===== src/rtl/rx_char_sequencer.sv =====
// rx_char_sequencer
// Sits between the ISO7816 receive core and the host byte interface.
// - Captures good characters into a 2-entry FIFO with a valid/ready handshake.
// - Reports frame/parity errors and acknowledges the receive core's flags.
// - Runs the waiting-time (WWT) supervisor.
// Optional feature: define RX_SEQ_ERROR_SIGNAL_EN to compile in the T=0
// error-signal states (ERR_WAIT, ERR_DRIVE, ERR_END).
// Without RX_SEQ_ERROR_SIGNAL_EN:
// - every frame error is only reported;
// - ioDriveLow is tied low.

module rx_char_sequencer #(
    parameter int CLOCK_PER_BIT_WIDTH = 13,
    parameter int WT_WIDTH            = 16
) (
    input  logic                           clk,
    input  logic                           nReset,
    input  logic [CLOCK_PER_BIT_WIDTH-1:0] clocksPerBit,
    input  logic [7:0]                     rxDataIn,
    input  logic                           rxReadyFlag,
    input  logic                           rxFrameErrorFlag,
    input  logic                           rxOverrunFlag,
    input  logic                           rxRun,
    input  logic                           rxEndOfRx,
    output logic                           ackFlags,
    input  logic                           errSigEnable,
    input  logic [2:0]                     maxRetries,
    input  logic [WT_WIDTH-1:0]            waitTime,
    output logic                           ioDriveLow,
    output logic [7:0]                     dataOut,
    output logic                           dataValid,
    input  logic                           dataReady,
    output logic [2:0]                     parityErrorCount,
    output logic                           retryExhausted,
    output logic                           overrun,
    output logic                           timeout,
    input  logic                           clearStatus
);

    typedef enum logic [2:0] {
        IDLE,
        CAPTURE
`ifdef RX_SEQ_ERROR_SIGNAL_EN
        ,
        ERR_WAIT,
        ERR_DRIVE,
        ERR_END
`endif
    } SeqState;

    SeqState state;

    logic readySync;
    logic readyQ;
    logic frameSync;
    logic frameQ;
    logic readyRise;
    logic frameRise;

    logic [7:0] fifoMem [2];
    logic       wrPtr;
    logic       rdPtr;
    logic [1:0] fifoCount;
    logic       fifoFull;
    logic       push;
    logic       pop;
    logic       drop;

    logic [2:0] incCount;
    logic [CLOCK_PER_BIT_WIDTH-1:0] cpbMinus1;

    logic [CLOCK_PER_BIT_WIDTH-1:0] wwtPresc;
    logic [WT_WIDTH-1:0]            wwtEtu;
    logic                           wwtRunning;

`ifdef RX_SEQ_ERROR_SIGNAL_EN
    logic [CLOCK_PER_BIT_WIDTH-1:0] errCnt;
    logic                           driveLowReg;
    logic                           takeErrPath;

    assign takeErrPath = errSigEnable && (parityErrorCount < maxRetries);
    assign ioDriveLow  = driveLowReg;
`else
    logic unusedErrSigEnable;

    assign unusedErrSigEnable = errSigEnable;
    assign ioDriveLow         = 1'b0;
`endif

    assign readyRise = readySync & ~readyQ;
    assign frameRise = frameSync & ~frameQ;

    assign fifoFull  = (fifoCount == 2'd2);
    assign dataValid = (fifoCount != 2'd0);
    assign dataOut   = fifoMem[rdPtr];
    assign pop       = dataValid & dataReady;
    // A full FIFO that is popping in the same cycle still has room for the new byte.
    assign push      = (state == CAPTURE) && (!fifoFull || pop);
    assign drop      = (state == CAPTURE) && fifoFull && !pop;

    assign incCount  = (parityErrorCount == 3'd7) ? 3'd7 : parityErrorCount + 3'd1;
    assign cpbMinus1 = clocksPerBit - 1'b1;

    // Sample the receive-core flags and keep the previous sample so only rising edges act.
    always_ff @(posedge clk or negedge nReset) begin
        if (!nReset) begin
            readySync <= 1'b0;
            readyQ    <= 1'b0;
            frameSync <= 1'b0;
            frameQ    <= 1'b0;
        end else begin
            readySync <= rxReadyFlag;
            readyQ    <= readySync;
            frameSync <= rxFrameErrorFlag;
            frameQ    <= frameSync;
        end
    end

    // Sequencer:
    // - acks the receive core;
    // - tracks consecutive errors;
    // - owns the sticky error/overrun flags;
    // - drives the T=0 error signal.
    always_ff @(posedge clk or negedge nReset) begin
        if (!nReset) begin
            state            <= IDLE;
            ackFlags         <= 1'b0;
            parityErrorCount <= 3'd0;
            retryExhausted   <= 1'b0;
            overrun          <= 1'b0;
`ifdef RX_SEQ_ERROR_SIGNAL_EN
            errCnt           <= '0;
            driveLowReg      <= 1'b0;
`endif
        end else begin
            ackFlags <= 1'b0;

            case (state)
                IDLE: begin
`ifdef RX_SEQ_ERROR_SIGNAL_EN
                    if (frameRise && takeErrPath) begin
                        state  <= ERR_WAIT;
                        errCnt <= '0;
                    end else
`endif
                    if (frameRise) begin
                        ackFlags         <= 1'b1;
                        parityErrorCount <= incCount;
                        if (incCount >= maxRetries) begin
                            retryExhausted <= 1'b1;
                        end
                    end else if (readyRise) begin
                        state    <= CAPTURE;
                        ackFlags <= 1'b1;
                    end
                end

                CAPTURE: begin
                    parityErrorCount <= 3'd0;
                    state            <= IDLE;
                end

`ifdef RX_SEQ_ERROR_SIGNAL_EN
                ERR_WAIT: begin
                    if (errCnt == cpbMinus1) begin
                        state       <= ERR_DRIVE;
                        errCnt      <= '0;
                        driveLowReg <= 1'b1;
                    end else begin
                        errCnt <= errCnt + 1'b1;
                    end
                end

                ERR_DRIVE: begin
                    if (errCnt == cpbMinus1) begin
                        state       <= ERR_END;
                        errCnt      <= '0;
                        driveLowReg <= 1'b0;
                    end else begin
                        errCnt <= errCnt + 1'b1;
                    end
                end

                ERR_END: begin
                    if (!rxRun) begin
                        state            <= IDLE;
                        ackFlags         <= 1'b1;
                        parityErrorCount <= incCount;
                        if (incCount >= maxRetries) begin
                            retryExhausted <= 1'b1;
                        end
                    end
                end
`endif

                default: begin
                    state <= IDLE;
                end
            endcase

            if (clearStatus) begin
                parityErrorCount <= 3'd0;
                retryExhausted   <= 1'b0;
            end

            // A byte dropped on a full FIFO beats a simultaneous clear.
            // A clear beats the receive core's overrun level.
            if (drop) begin
                overrun <= 1'b1;
            end else if (clearStatus) begin
                overrun <= 1'b0;
            end else if (rxOverrunFlag) begin
                overrun <= 1'b1;
            end
        end
    end

    // Two-entry host FIFO with wrapping one-bit pointers.
    always_ff @(posedge clk or negedge nReset) begin
        if (!nReset) begin
            fifoMem[0] <= 8'h00;
            fifoMem[1] <= 8'h00;
            wrPtr      <= 1'b0;
            rdPtr      <= 1'b0;
            fifoCount  <= 2'd0;
        end else begin
            if (push) begin
                fifoMem[wrPtr] <= rxDataIn;
                wrPtr          <= ~wrPtr;
            end
            if (pop) begin
                rdPtr <= ~rdPtr;
            end
            if (push && !pop) begin
                fifoCount <= fifoCount + 2'd1;
            end else if (pop && !push) begin
                fifoCount <= fifoCount - 2'd1;
            end
        end
    end

    assign wwtRunning = (state == IDLE) && !rxRun && (wwtEtu != waitTime);

    // Waiting-time supervisor.
    // - Counts whole etus while the line is idle.
    // - Restarts on end-of-character or clear.
    // - Holds once the limit is reached.
    always_ff @(posedge clk or negedge nReset) begin
        if (!nReset) begin
            wwtPresc <= '0;
            wwtEtu   <= '0;
            timeout  <= 1'b0;
        end else if (clearStatus || rxEndOfRx || (waitTime == '0)) begin
            wwtPresc <= '0;
            wwtEtu   <= '0;
            if (clearStatus) begin
                timeout <= 1'b0;
            end
        end else if (wwtRunning) begin
            if (wwtPresc == cpbMinus1) begin
                wwtPresc <= '0;
                wwtEtu   <= wwtEtu + 1'b1;
                if ((wwtEtu + 1'b1) == waitTime) begin
                    timeout <= 1'b1;
                end
            end else begin
                wwtPresc <= wwtPresc + 1'b1;
            end
        end
    end

endmodule


===== config.mk =====
export PLATFORM = ihp-sg13g2
export DESIGN_NAME = rx_char_sequencer
export DESIGN_NICKNAME = d
export VERILOG_FILES = /design/src/rtl/rx_char_sequencer.sv
export SDC_FILE = /design/constraint.sdc
export NUM_CORES = 1
export LEC_CHECK = 0
export ABC_AREA = 1
export BUFFER_PORTS_ARGS = -buffer_cell sg13g2_buf_1
export CAP_MARGIN = 20
export CELL_PAD_IN_SITES_DETAIL_PLACEMENT = 1
export CELL_PAD_IN_SITES_GLOBAL_PLACEMENT = 1
export CORE_UTILIZATION = 45
export CTS_CLUSTER_SIZE = 8
export DETAILED_ROUTE_END_ITERATION = 7
export HOLD_SLACK_MARGIN = 0.08
export PLACE_DENSITY_LB_ADDON = 0.12
export SKIP_LAST_GASP = 1
export SLEW_MARGIN = 10
export SYNTH_ARGS = -nofsm -noshare
export SYNTH_HDL_FRONTEND = slang
export SYNTH_SLANG_ARGS = --single-unit

===== constraint.sdc =====
create_clock -name clk -period 2.91 [get_ports clk]
set_clock_uncertainty 0.2 [all_clocks]
set_input_delay 0.873 -clock clk [delete_from_list [all_inputs] [get_ports clk]]
set_output_delay 0.873 -clock clk [all_outputs]
set_load 0.05 [all_outputs]

==> results of run 1 <==
## cell type report
type / instances / area [µm²] / area share
clock buffer: 17 / 391.9 / 0.04921
tie: 1 / 7.258 / 0.0009114
sequential: 61 / 2988 / 0.3753
inverter: 59 / 321.1 / 0.04033
multi-input combinational: 371 / 3533 / 0.4436
clock inverter: 3 / 16.33 / 0.002051
timing repair buffer: 94 / 705.8 / 0.08863
## sequential cells by signal, summed over array words and instances, names as in the netlist, 2 cells and up
register          cells
wwtEtu               16
fifoMem              16
wwtPresc             13
fifoCount             2
parityErrorCount      3
## worst max-delay path, cell delays in order
cell and delay, ps:
buf_1 80, nor2_2 70, nand3_1 150, nor3_2 130, nand3_1 160, nor3_2 120
nand3_1 110, nand2_1 60, nand2_1 60, nand2_1 50, nand3_1 140, nand2_1 90
nand2_2 120, buf_1 170, o21ai_1 120
## cells in the final DEF, fill, tap and decap left out, types with 2 or more instances in the layout
cell,instances
buf_1,89
a21oi_1,11
dfrbpq_1,61
nor3_1,6
nand4_1,9
nor3_2,7
mux2_1,8
nand3_1,24
nand3b_1,2
nand2b_1,6
nand2_1,127
xor2_1,9
inv_1,62
buf_8,16
dlygate4sd3_1,2
o21ai_1,50
nand2_2,9
xnor2_1,49
nor2b_1,3
buf_2,3
nor2_1,47
## what timing repair did
item                                   CTS  global route
hold buffers                             2             0
endpoints found under the hold margin    2             0
setup buffers                            0             0
## cell families after synthesis
logic type | Yosys count
compound gates | 61
xor+xnor | 58
buf+inv | 75
flops | 61
mux | 8
other cells | 1
simple gates | 244
## synth_stat cells, types with 2 or more instances
| cell | number |
|---|---|
| dfrbpq_1 | 61 |
| nand2_2 | 9 |
| nand4_1 | 9 |
| buf_1 | 7 |
| buf_4 | 4 |
| nand3_1 | 24 |
| nor2b_1 | 3 |
| inv_1 | 59 |
| mux2_1 | 8 |
| nand2_1 | 127 |
| xor2_1 | 9 |
| buf_2 | 2 |
| nor3_2 | 7 |
| a21oi_1 | 11 |
| nor3_1 | 6 |
| nor2_1 | 47 |
| o21ai_1 | 50 |
| nand2b_1 | 6 |
| nand3b_1 | 2 |
| xnor2_1 | 49 |
## stage by stage
| step | util | setup WS (ps) | total power [µW] |
|---|---|---|---|
| final | 0.5275 | 406.9 | 2572 |
| after global routing | 0.5275 | 180.4 | 2693 |
| after CTS | 0.5275 | 368.1 | 2599 |
| after detailed placement | 0.4983 | 33.45 | 1941 |
| after global placement | 0.4983 | 115.6 | 1922 |
| after floorplan | - | 428.8 | 1798 |
## final timing paths
check	startpoint	to	slack, ps	cells after the start
worst max register to register	wwtEtu[0]$_DFFE_PN0P_	timeout$_DFFE_PN0P_	640	12
min in group asynchronous	nReset	fifoMem[10]$_DFFE_PN0P_	670	1
max in group asynchronous	nReset	fifoMem[7]$_DFFE_PN0P_	1290	3
worst min register to register	fifoCount[0]$_DFFE_PN0P_	fifoCount[0]$_DFFE_PN0P_	80	1
worst max-delay path	clocksPerBit[0]	wwtEtu[5]$_DFFE_PN0P_	410	15
worst min-delay path	fifoCount[0]$_DFFE_PN0P_	fifoCount[0]$_DFFE_PN0P_	80	1
## metal layers
layer | GRT usage | wire, µm | up-vias
Metal3 | 0.1145 | 5737 | 24
Metal1 | - | - | 1845
Metal5 | 0 | 0 | -
Metal4 | 0 | 127 | 0
Metal2 | 0.1958 | 7599 | 1483
## power breakdown
part / switching [µW] / internal (µW)
Clock: 232 / 416
Sequential: 60.2 / 1340
Combinational: 335 / 186
Total: 627 / 1940
==> impl_metrics.ini, run 1 <==
[timing]
period_needed_ps = 2503
finalSetupTns_ps = 0
drv_slew = 0
holdWs_ps = 78.25
slew_headroom = 0.8809
setup_viol = 0
drv_fanout = 1
final_hold_viol_count = 0
rsz0062_at_grt = false
fmax_mhz = 399.5
tightestPinTransition_ps = 298.5
fin_crit_sh = 0.8602

[yosys]
synthMuxAreaShare = 0.02056
avgSynthCellArea_um2 = 13.90
synth_top_flop_cell = dfrbpq_1
synth_xor_area_frac = 0.1192
synth_cell_types = 28
yosys.area.top_type = dfrbpq_1
synth_comb_area_leader = simple AND/OR/NAND/NOR gates
ys_seq_area_frac = 0.4233
syn_inst = 508
synth_fp_nets = 558
ys_warn_count = 1
synth_area_leaders = dfrbpq_1, nand2_1, xnor2_1
ys_ff_latch = 61
yosys.area.top_type_share = 0.4233
synth_compound_gate_area_share = 0.07839
synth-simple-area-share = 0.2822
netlist_area_um2 = 7060

[layout]
fillers = 1114
diodes = 0
layout.nets = 655
fin_area_um2 = 7963
area_growth_pct = 12.80
final_cells = 606
layout-drive-gt1-share = 0.06106

[route]
post_drt_wl_per_cell_um = 22.22
drtIter0Drc = 138
wl_um = 13470
drcViolationCount = 0
ant_nets = 0
drt_first_pass_iters = 4
vias = 3352
viasPerCell = 5.531

[place]
dp_hpwl_um = 11110
gp_congestion = 0.4981
dpl_cell_area_um2 = 7523
placed_cells = 584
io_buffers = 64

[cts]
clk_path_buf_depth = 2
root_buffer = buf_4
clock-sinks = 61
numCtsBuffers = 17
clkLatencyLatePin_ps = 320
path_clk_slew_ps = 30
cts_tree = done
cts_resized = 0
htree_levels = 4

[floorplanning]
tap_cells = 0
die_y_um = 160.3
rows = 32
fp.coreArea_um2 = 15100
start_util = 0.4677
dieWidth_um = 160.3
ios = 67
die_area_um2 = 25680

[grt]
antenna_found_initial = 0
overflow = 0
grt_max_degree = 17
grt_pass1_wl_um = 22440
grt_usage = 0.07514
grt_pass1_vias = 3653

[setup_path]
required_ps = 2900
worst-setup-path-type = primary input to flop
arrival_ps = 2500
cp-end-kind = flop
path_max_fanout = 8
critPathLaunchType = primary input

[outcome]
violations = fanout limit
status = finished, violations left

[worst_hold_path]
hold_class = flop to flop

[run]
cap_violations = 0

[power]
p_per_area_nw_per_um2 = 323.0
power.static_leakage_uw = 0.4178
peakVddDrop_v = 0.007896
Power figures use the tool's default switching activity.
==> run 2: changes to the inputs <==
- CORE_UTILIZATION: 45 -> 40
- SETUP_SLACK_MARGIN: unset -> 0.5
- clock period: 2.91 -> 2 ns (I/O delays scaled with it)
==> run 2 against run 1 <==
Net effect: flip-flop and latch count did not move; combinational power increased by 120%; global-route usage increased by 0.14 points; routed wire length is 19% higher; hold slack improved by 13 ps; sequential power grew 47%; highest routed layer is now Metal5; the run ends with fanout limit, setup timing unresolved; setup slack got worse by 610 ps; sequential share of layout area fell by 5.7 points; design area rose by 19%; total power is 63% higher.
==> impl_metrics.ini, run 2 (same netlist as run 1, synthesis figures left out) <==
[route]
post_drt_wl_per_cell_um = 22.48
wl_um = 15980
viasPerCell = 5.235
drtIter0Drc = 170
ant_nets = 0
vias = 3722
drt_first_pass_iters = 4
drcViolationCount = 0

[floorplanning]
die_y_um = 167.9
fp.coreArea_um2 = 17030
rows = 34
die_area_um2 = 28170
tap_cells = 0
dieWidth_um = 167.9
start_util = 0.4146
ios = 67

[cts]
path_clk_slew_ps = 30
clk_path_buf_depth = 2
cts_tree = done
numCtsBuffers = 17
root_buffer = buf_4
htree_levels = 4
clock-sinks = 61
clkLatencyLatePin_ps = 330

[place]
gp_congestion = 0.5132
dpl_cell_area_um2 = 8099
io_buffers = 64
dp_hpwl_um = 12250

[timing]
fin_crit_sh = 1.103
final_hold_viol_count = 0
tightestPinTransition_ps = 247.0
period_needed_ps = 2207
rsz0062_at_grt = true
setup_viol = 30
drv_fanout = 1
drv_slew = 0
fmax_mhz = 453.1
slew_headroom = 0.9015
setup_slack_ps = -207.0

[grt]
overflow = 0
grt_pass1_wl_um = 24740
grt_usage = 0.07656
antenna_found_initial = 0
grt_pass1_vias = 4029
grt_max_degree = 17

[power]
p_total_uw = 4188
power.static_leakage_uw = 0.4581
p_per_area_nw_per_um2 = 443.4
peakVddDrop_v = 0.01013

[setup_path]
worst-setup-path-type = primary input to flop
critPathLaunchType = primary input
required_ps = 2000
rr_worst_depth = 12
arrival_ps = 2200
path_max_fanout = 8
cp-end-kind = flop

[layout]
fin_area_um2 = 9446
diodes = 0
layout_common_cells = buf_1, nand2_1, inv_1, o21ai_1
area_growth_pct = 33.80
reg_top3 = fifoMem: 16 flops, wwtEtu: 16 flops, wwtPresc: 13 flops
mostFrequentLayoutCell = buf_1
layout-drive-gt1-share = 0.1913
layout.nets = 760

[worst_hold_path]
hold-path-cell-count = 2
hold_class = flop to flop

[outcome]
violations = fanout limit, setup timing
status = finished, violations left

[run]
cap_violations = 0
## run 2: cell type report
cell class                      instances  area [µm²]
Fill cell                            1222        7581
Multi-Input combinational cell        371        3667
Sequential cell                        61        3010
Timing Repair Buffer                  199        2021
Clock buffer                           17       391.9
Inverter                               59       332.0
Clock inverter                          3       16.33
Tie cell                                1       7.258
## run 2: worst paths after layout
| kind | from | to | slack, ps |
|---|---|---|---|
| max | clocksPerBit[0] | wwtEtu[12]$_DFFE_PN0P_ | -210 |
| min | fifoMem[8]$_DFFE_PN0P_ | fifoMem[8]$_DFFE_PN0P_ | 90 |
| max reg2reg | wwtPresc[1]$_DFFE_PN0P_ | wwtPresc[12]$_DFFE_PN0P_ | 0 |
| min reg2reg | fifoMem[8]$_DFFE_PN0P_ | fifoMem[8]$_DFFE_PN0P_ | 90 |
| max in group asynchronous | nReset | fifoCount[0]$_DFFE_PN0P_ | 860 |
| min in group asynchronous | nReset | wwtEtu[15]$_DFFE_PN0P_ | 410 |
## run 2: metrics by stage
| stage | TNS, ps | utilization | setup WS (ps) | hold slack, ps | std cells |
|---|---|---|---|---|---|
| floorplan | -4255 | - | -197.3 | -8.928 | 508 |
| global placement | -12650 | 0.4757 | -468.9 | -3.681 | 652 |
| detailed placement | -15220 | 0.4757 | -577.6 | -4.220 | 652 |
| CTS | -3975 | 0.5324 | -185.4 | 95.66 | 684 |
| global route | -8359 | 0.5548 | -351.3 | 104.6 | 711 |
| finish | -4420 | 0.5548 | -207.0 | 90.84 | 711 |
## run 2: what timing repair did
item / 4_1_cts / 5_1_grt
endpoints found under the setup margin: 46 / 45
gates cloned: 0 / 0
endpoints found under the hold margin: 2 / 0
setup buffers: 10 / 27
hold buffers: 2 / 0
pin swaps: 24 / 24
gates resized for setup: 85 / 39
## run 2: per-layer routing
metal | track usage | wire length [µm] | share of wire | up-vias
Metal5 | 0 | 5 | 0.00031 | -
Metal4 | 0 | 180 | 0.011 | 2
Metal3 | 0.1202 | 6671 | 0.42 | 36
Metal2 | 0.1943 | 9123 | 0.57 | 1624
Metal1 | - | - | - | 2060
## run 2: critical path, stage by stage
cell and delay (ps):
buf_16 60, nor2_2 60, nand3_1 130, nor3_2 130, nand3_1 140, nor3_2 150
nand3_1 130, nand2_1 60, nand2_1 60, nand2_1 50, nand3_1 80, buf_4 100
nand2_2 40, nand2_2 80, buf_1 100, buf_8 90, buf_16 70, o21ai_1 80
## run 2: report_power, final
part / internal, µW / switching, µW / total (µW)
Clock: 605 / 354 / 960
Sequential: 1960 / 97.6 / 2060
Combinational: 593 / 574 / 1170
==> run 3: changes to the inputs <==
- ABC_AREA: 1 -> unset
- CORE_UTILIZATION: 40 -> 42
==> run 3 against run 2 <==
Net effect: the flow still finishes with violations (fanout limit, setup timing); synthesized area is 2.8% higher; setup slack better by 160 ps; combinational power decreased by 17%; critical endpoint is now wwtEtu[6]$_DFFE_PN0P_.
==> impl_metrics.ini, run 3 <==
[floorplanning]
tap_cells = 0
die_area_um2 = 27710
fp.coreArea_um2 = 16840
dieWidth_um = 166.5
ios = 67
start_util = 0.4310
die_y_um = 166.5
rows = 34

[yosys]
syn_inst = 459
netlist_area_um2 = 7259
ys_warn_count = 1
yosys.cell_count.top_type = dfrbpq_1
synth_area_leaders = dfrbpq_1, mux2_1, xnor2_1
avgSynthCellArea_um2 = 15.82
yosys.area.top_type_share = 0.4117
synth_cell_types = 41
ys_ff_latch = 61
yosys.area.top_type = dfrbpq_1
ys_seq_area_frac = 0.4117
synth_fp_nets = 509
synth_top_flop_cell = dfrbpq_1
synth_common_cells = dfrbpq_1, nor2_1, mux2_1

[power]
p_per_area_nw_per_um2 = 427.8
power.static_leakage_uw = 0.4767
internal_power_uw = 3019
sequentialPowerShare = 0.510
clkPwrFrac = 0.243
peakVddDrop_v = 0.006713
swShare = 0.2314
combPwrFrac = 0.247
switching_power_uw = 908.7

[grt]
metal3_usage = 0.1170
grt.metal2_usage = 0.2120
grt_usage = 0.07951
grt_use_metal4 = 0.0004911
overflow = 0
grt_max_degree = 17
antenna_found_initial = 0
grt_pass1_wl_um = 25620
grt_busiest_layer = Metal2
grt_pass1_vias = 4053

[layout]
layout-drive-gt1-share = 0.1347
fin_area_um2 = 9181
area_growth_pct = 26.47
mostFrequentLayoutCell = buf_1
fillers = 1133
layout.nets = 680
layout_common_cells = buf_1, dfrbpq_1, nor2_1, buf_8, mux2_1
diodes = 0
reg_top3 = fifoMem: 16 flops, wwtEtu: 16 flops, wwtPresc: 13 flops

[timing]
fmax_mhz = 489.1
drv_fanout = 1
slew_headroom = 0.8772
setup_viol = 8
holdWs_ps = 99.19
tightestPinTransition_ps = 307.9
period_needed_ps = 2045
final_hold_viol_count = 0
setup_slack_ps = -44.53
fin_crit_sh = 1.022
rsz0062_at_grt = true
drv_slew = 0
finalSetupTns_ps = -127.5

[route]
wl_um = 15860
viasPerCell = 5.922
post_drt_wl_per_cell_um = 25.13
vias = 3737
drt_first_pass_iters = 5
drcViolationCount = 0
drtIter0Drc = 181
ant_nets = 0

[setup_path]
path_delay_family = simple AND/OR/NAND/NOR gates
slowest_delay_ps = 220
worst_path_most_repeated_cell = buf_16
crit_buf_inv = 4
rr_worst_depth = 9
critPathLaunchType = primary input
worst-setup-path-type = primary input to flop
r2r_setup_slack_ps = 80
cp-end-kind = flop
cp_slowest_cell = nor4_2
arrival_ps = 2050
reg2reg_from = wwtEtu[6]$_DFFE_PN0P_
required_ps = 2000
path_max_fanout = 8
regToRegEndpoint = timeout$_DFFE_PN0P_
crit_start = clocksPerBit[3]
crit_chain = buf_16 > nor4_2 > nand3_1 > buf_2 > mux2_2 > nor3_2 > a221oi_1 > buf_8 > buf_16 > nand4_1 > xor2_1 > nor2_1

[worst_hold_path]
min_to = wrPtr$_DFFE_PN0P_
hold_class = flop to flop
hold-path-cell-count = 1
hold_start = wrPtr$_DFFE_PN0P_

[cts]
clock-sinks = 61
numCtsBuffers = 17
root_buffer = buf_4
cts_tree = done
clkLatencyLatePin_ps = 330
path_clk_slew_ps = 30
htree_levels = 4
clk_path_buf_depth = 2

[outcome]
violations = fanout limit, setup timing
status = finished, violations left

[place]
gp_congestion = 0.4893
dpl_cell_area_um2 = 8179
io_buffers = 64
dp_hpwl_um = 12030
place_worst_setup_slack_ps = -392.8

[run]
cap_violations = 0
## run 3: changes by cell type in the layout (fill, tap and decap cells not counted), moves of 11 or more
cell and delta:
a22oi_1 +17, nand2_1 -89, o21ai_1 -24, nand2_2 -30, a21oi_1 +13, xnor2_1 -22
xor2_1 +11, inv_1 -35, mux2_1 +20, nor2b_1 +14, nor4_1 +11
## run 3: area by class of cell
cell class                 count  area (µm²)  share of cell area
multi-input combinational    341        3785              0.4123
timing repair buffer         185        1845              0.2010
sequential                    61        3001              0.3269
tie                            1       7.258           0.0007905
clock buffer                  17       391.9             0.04269
clock inverter                 3       16.33            0.001779
inverter                      23       134.3             0.01462
## run 3: cells by family after synthesis
kind of cell	synth area share
and+or+nand+nor	0.2512
AOI/OAI and AO/OA	0.09765
DFF	0.4117
buffers and inverters	0.07174
xor gates and xnor gates	0.09398
muxes	0.07274
other	0.0009998
## run 3: repair_timing
item                       in CTS  in global routing
setup buffers                  13                  7
pin swaps                      14                  8
hold buffers                    2                  0
hold endpoints to repair        2                  0
resized for setup              60                 13
setup endpoints to repair      46                 45
## run 3: metrics by stage
| stage | cells | total power (µW) | util |
|---|---|---|---|
| after detailed placement | 589 | 2762 | 0.4857 |
| final | 631 | 3928 | 0.5451 |
| after floorplan | 459 | 2535 | - |
| after global placement | 589 | 2739 | 0.4857 |
| after global routing | 631 | 4088 | 0.5451 |
| after CTS | 624 | 3907 | 0.5352 |
## run 3: how the worst max path moves through the flow
stage	slack, ps	cells after the start	end
after detailed placement	-390	11	wwtEtu[12]$_DFFE_PN0P_
final	-40	12	wwtEtu[6]$_DFFE_PN0P_
after global routing	-130	12	wwtEtu[15]$_DFFE_PN0P_
after floorplan	-180	10	wwtEtu[9]$_DFFE_PN0P_
after CTS	-30	12	wwtEtu[6]$_DFFE_PN0P_
after global placement	-380	11	wwtEtu[15]$_DFFE_PN0P_
## run 3: power groups by stage
| stage | sequential [µW] | clock, µW | combinational, µW |
|---|---|---|---|
| final | 2000 | 956 | 970 |
| after global routing | 2020 | 1040 | 1030 |
| after CTS | 2000 | 977 | 931 |
| after detailed placement | 2010 | 0 | 748 |
| after global placement | 2000 | 0 | 735 |
| after floorplan | 2000 | 0 | 540 |
## run 3: per-layer routing
metal	up-vias	share of wire	routed length (µm)
Metal1	1990	-	-
Metal2	1707	0.58	9250
Metal3	40	0.41	6462
Metal4	0	0.0091	144
Metal5	-	0	0
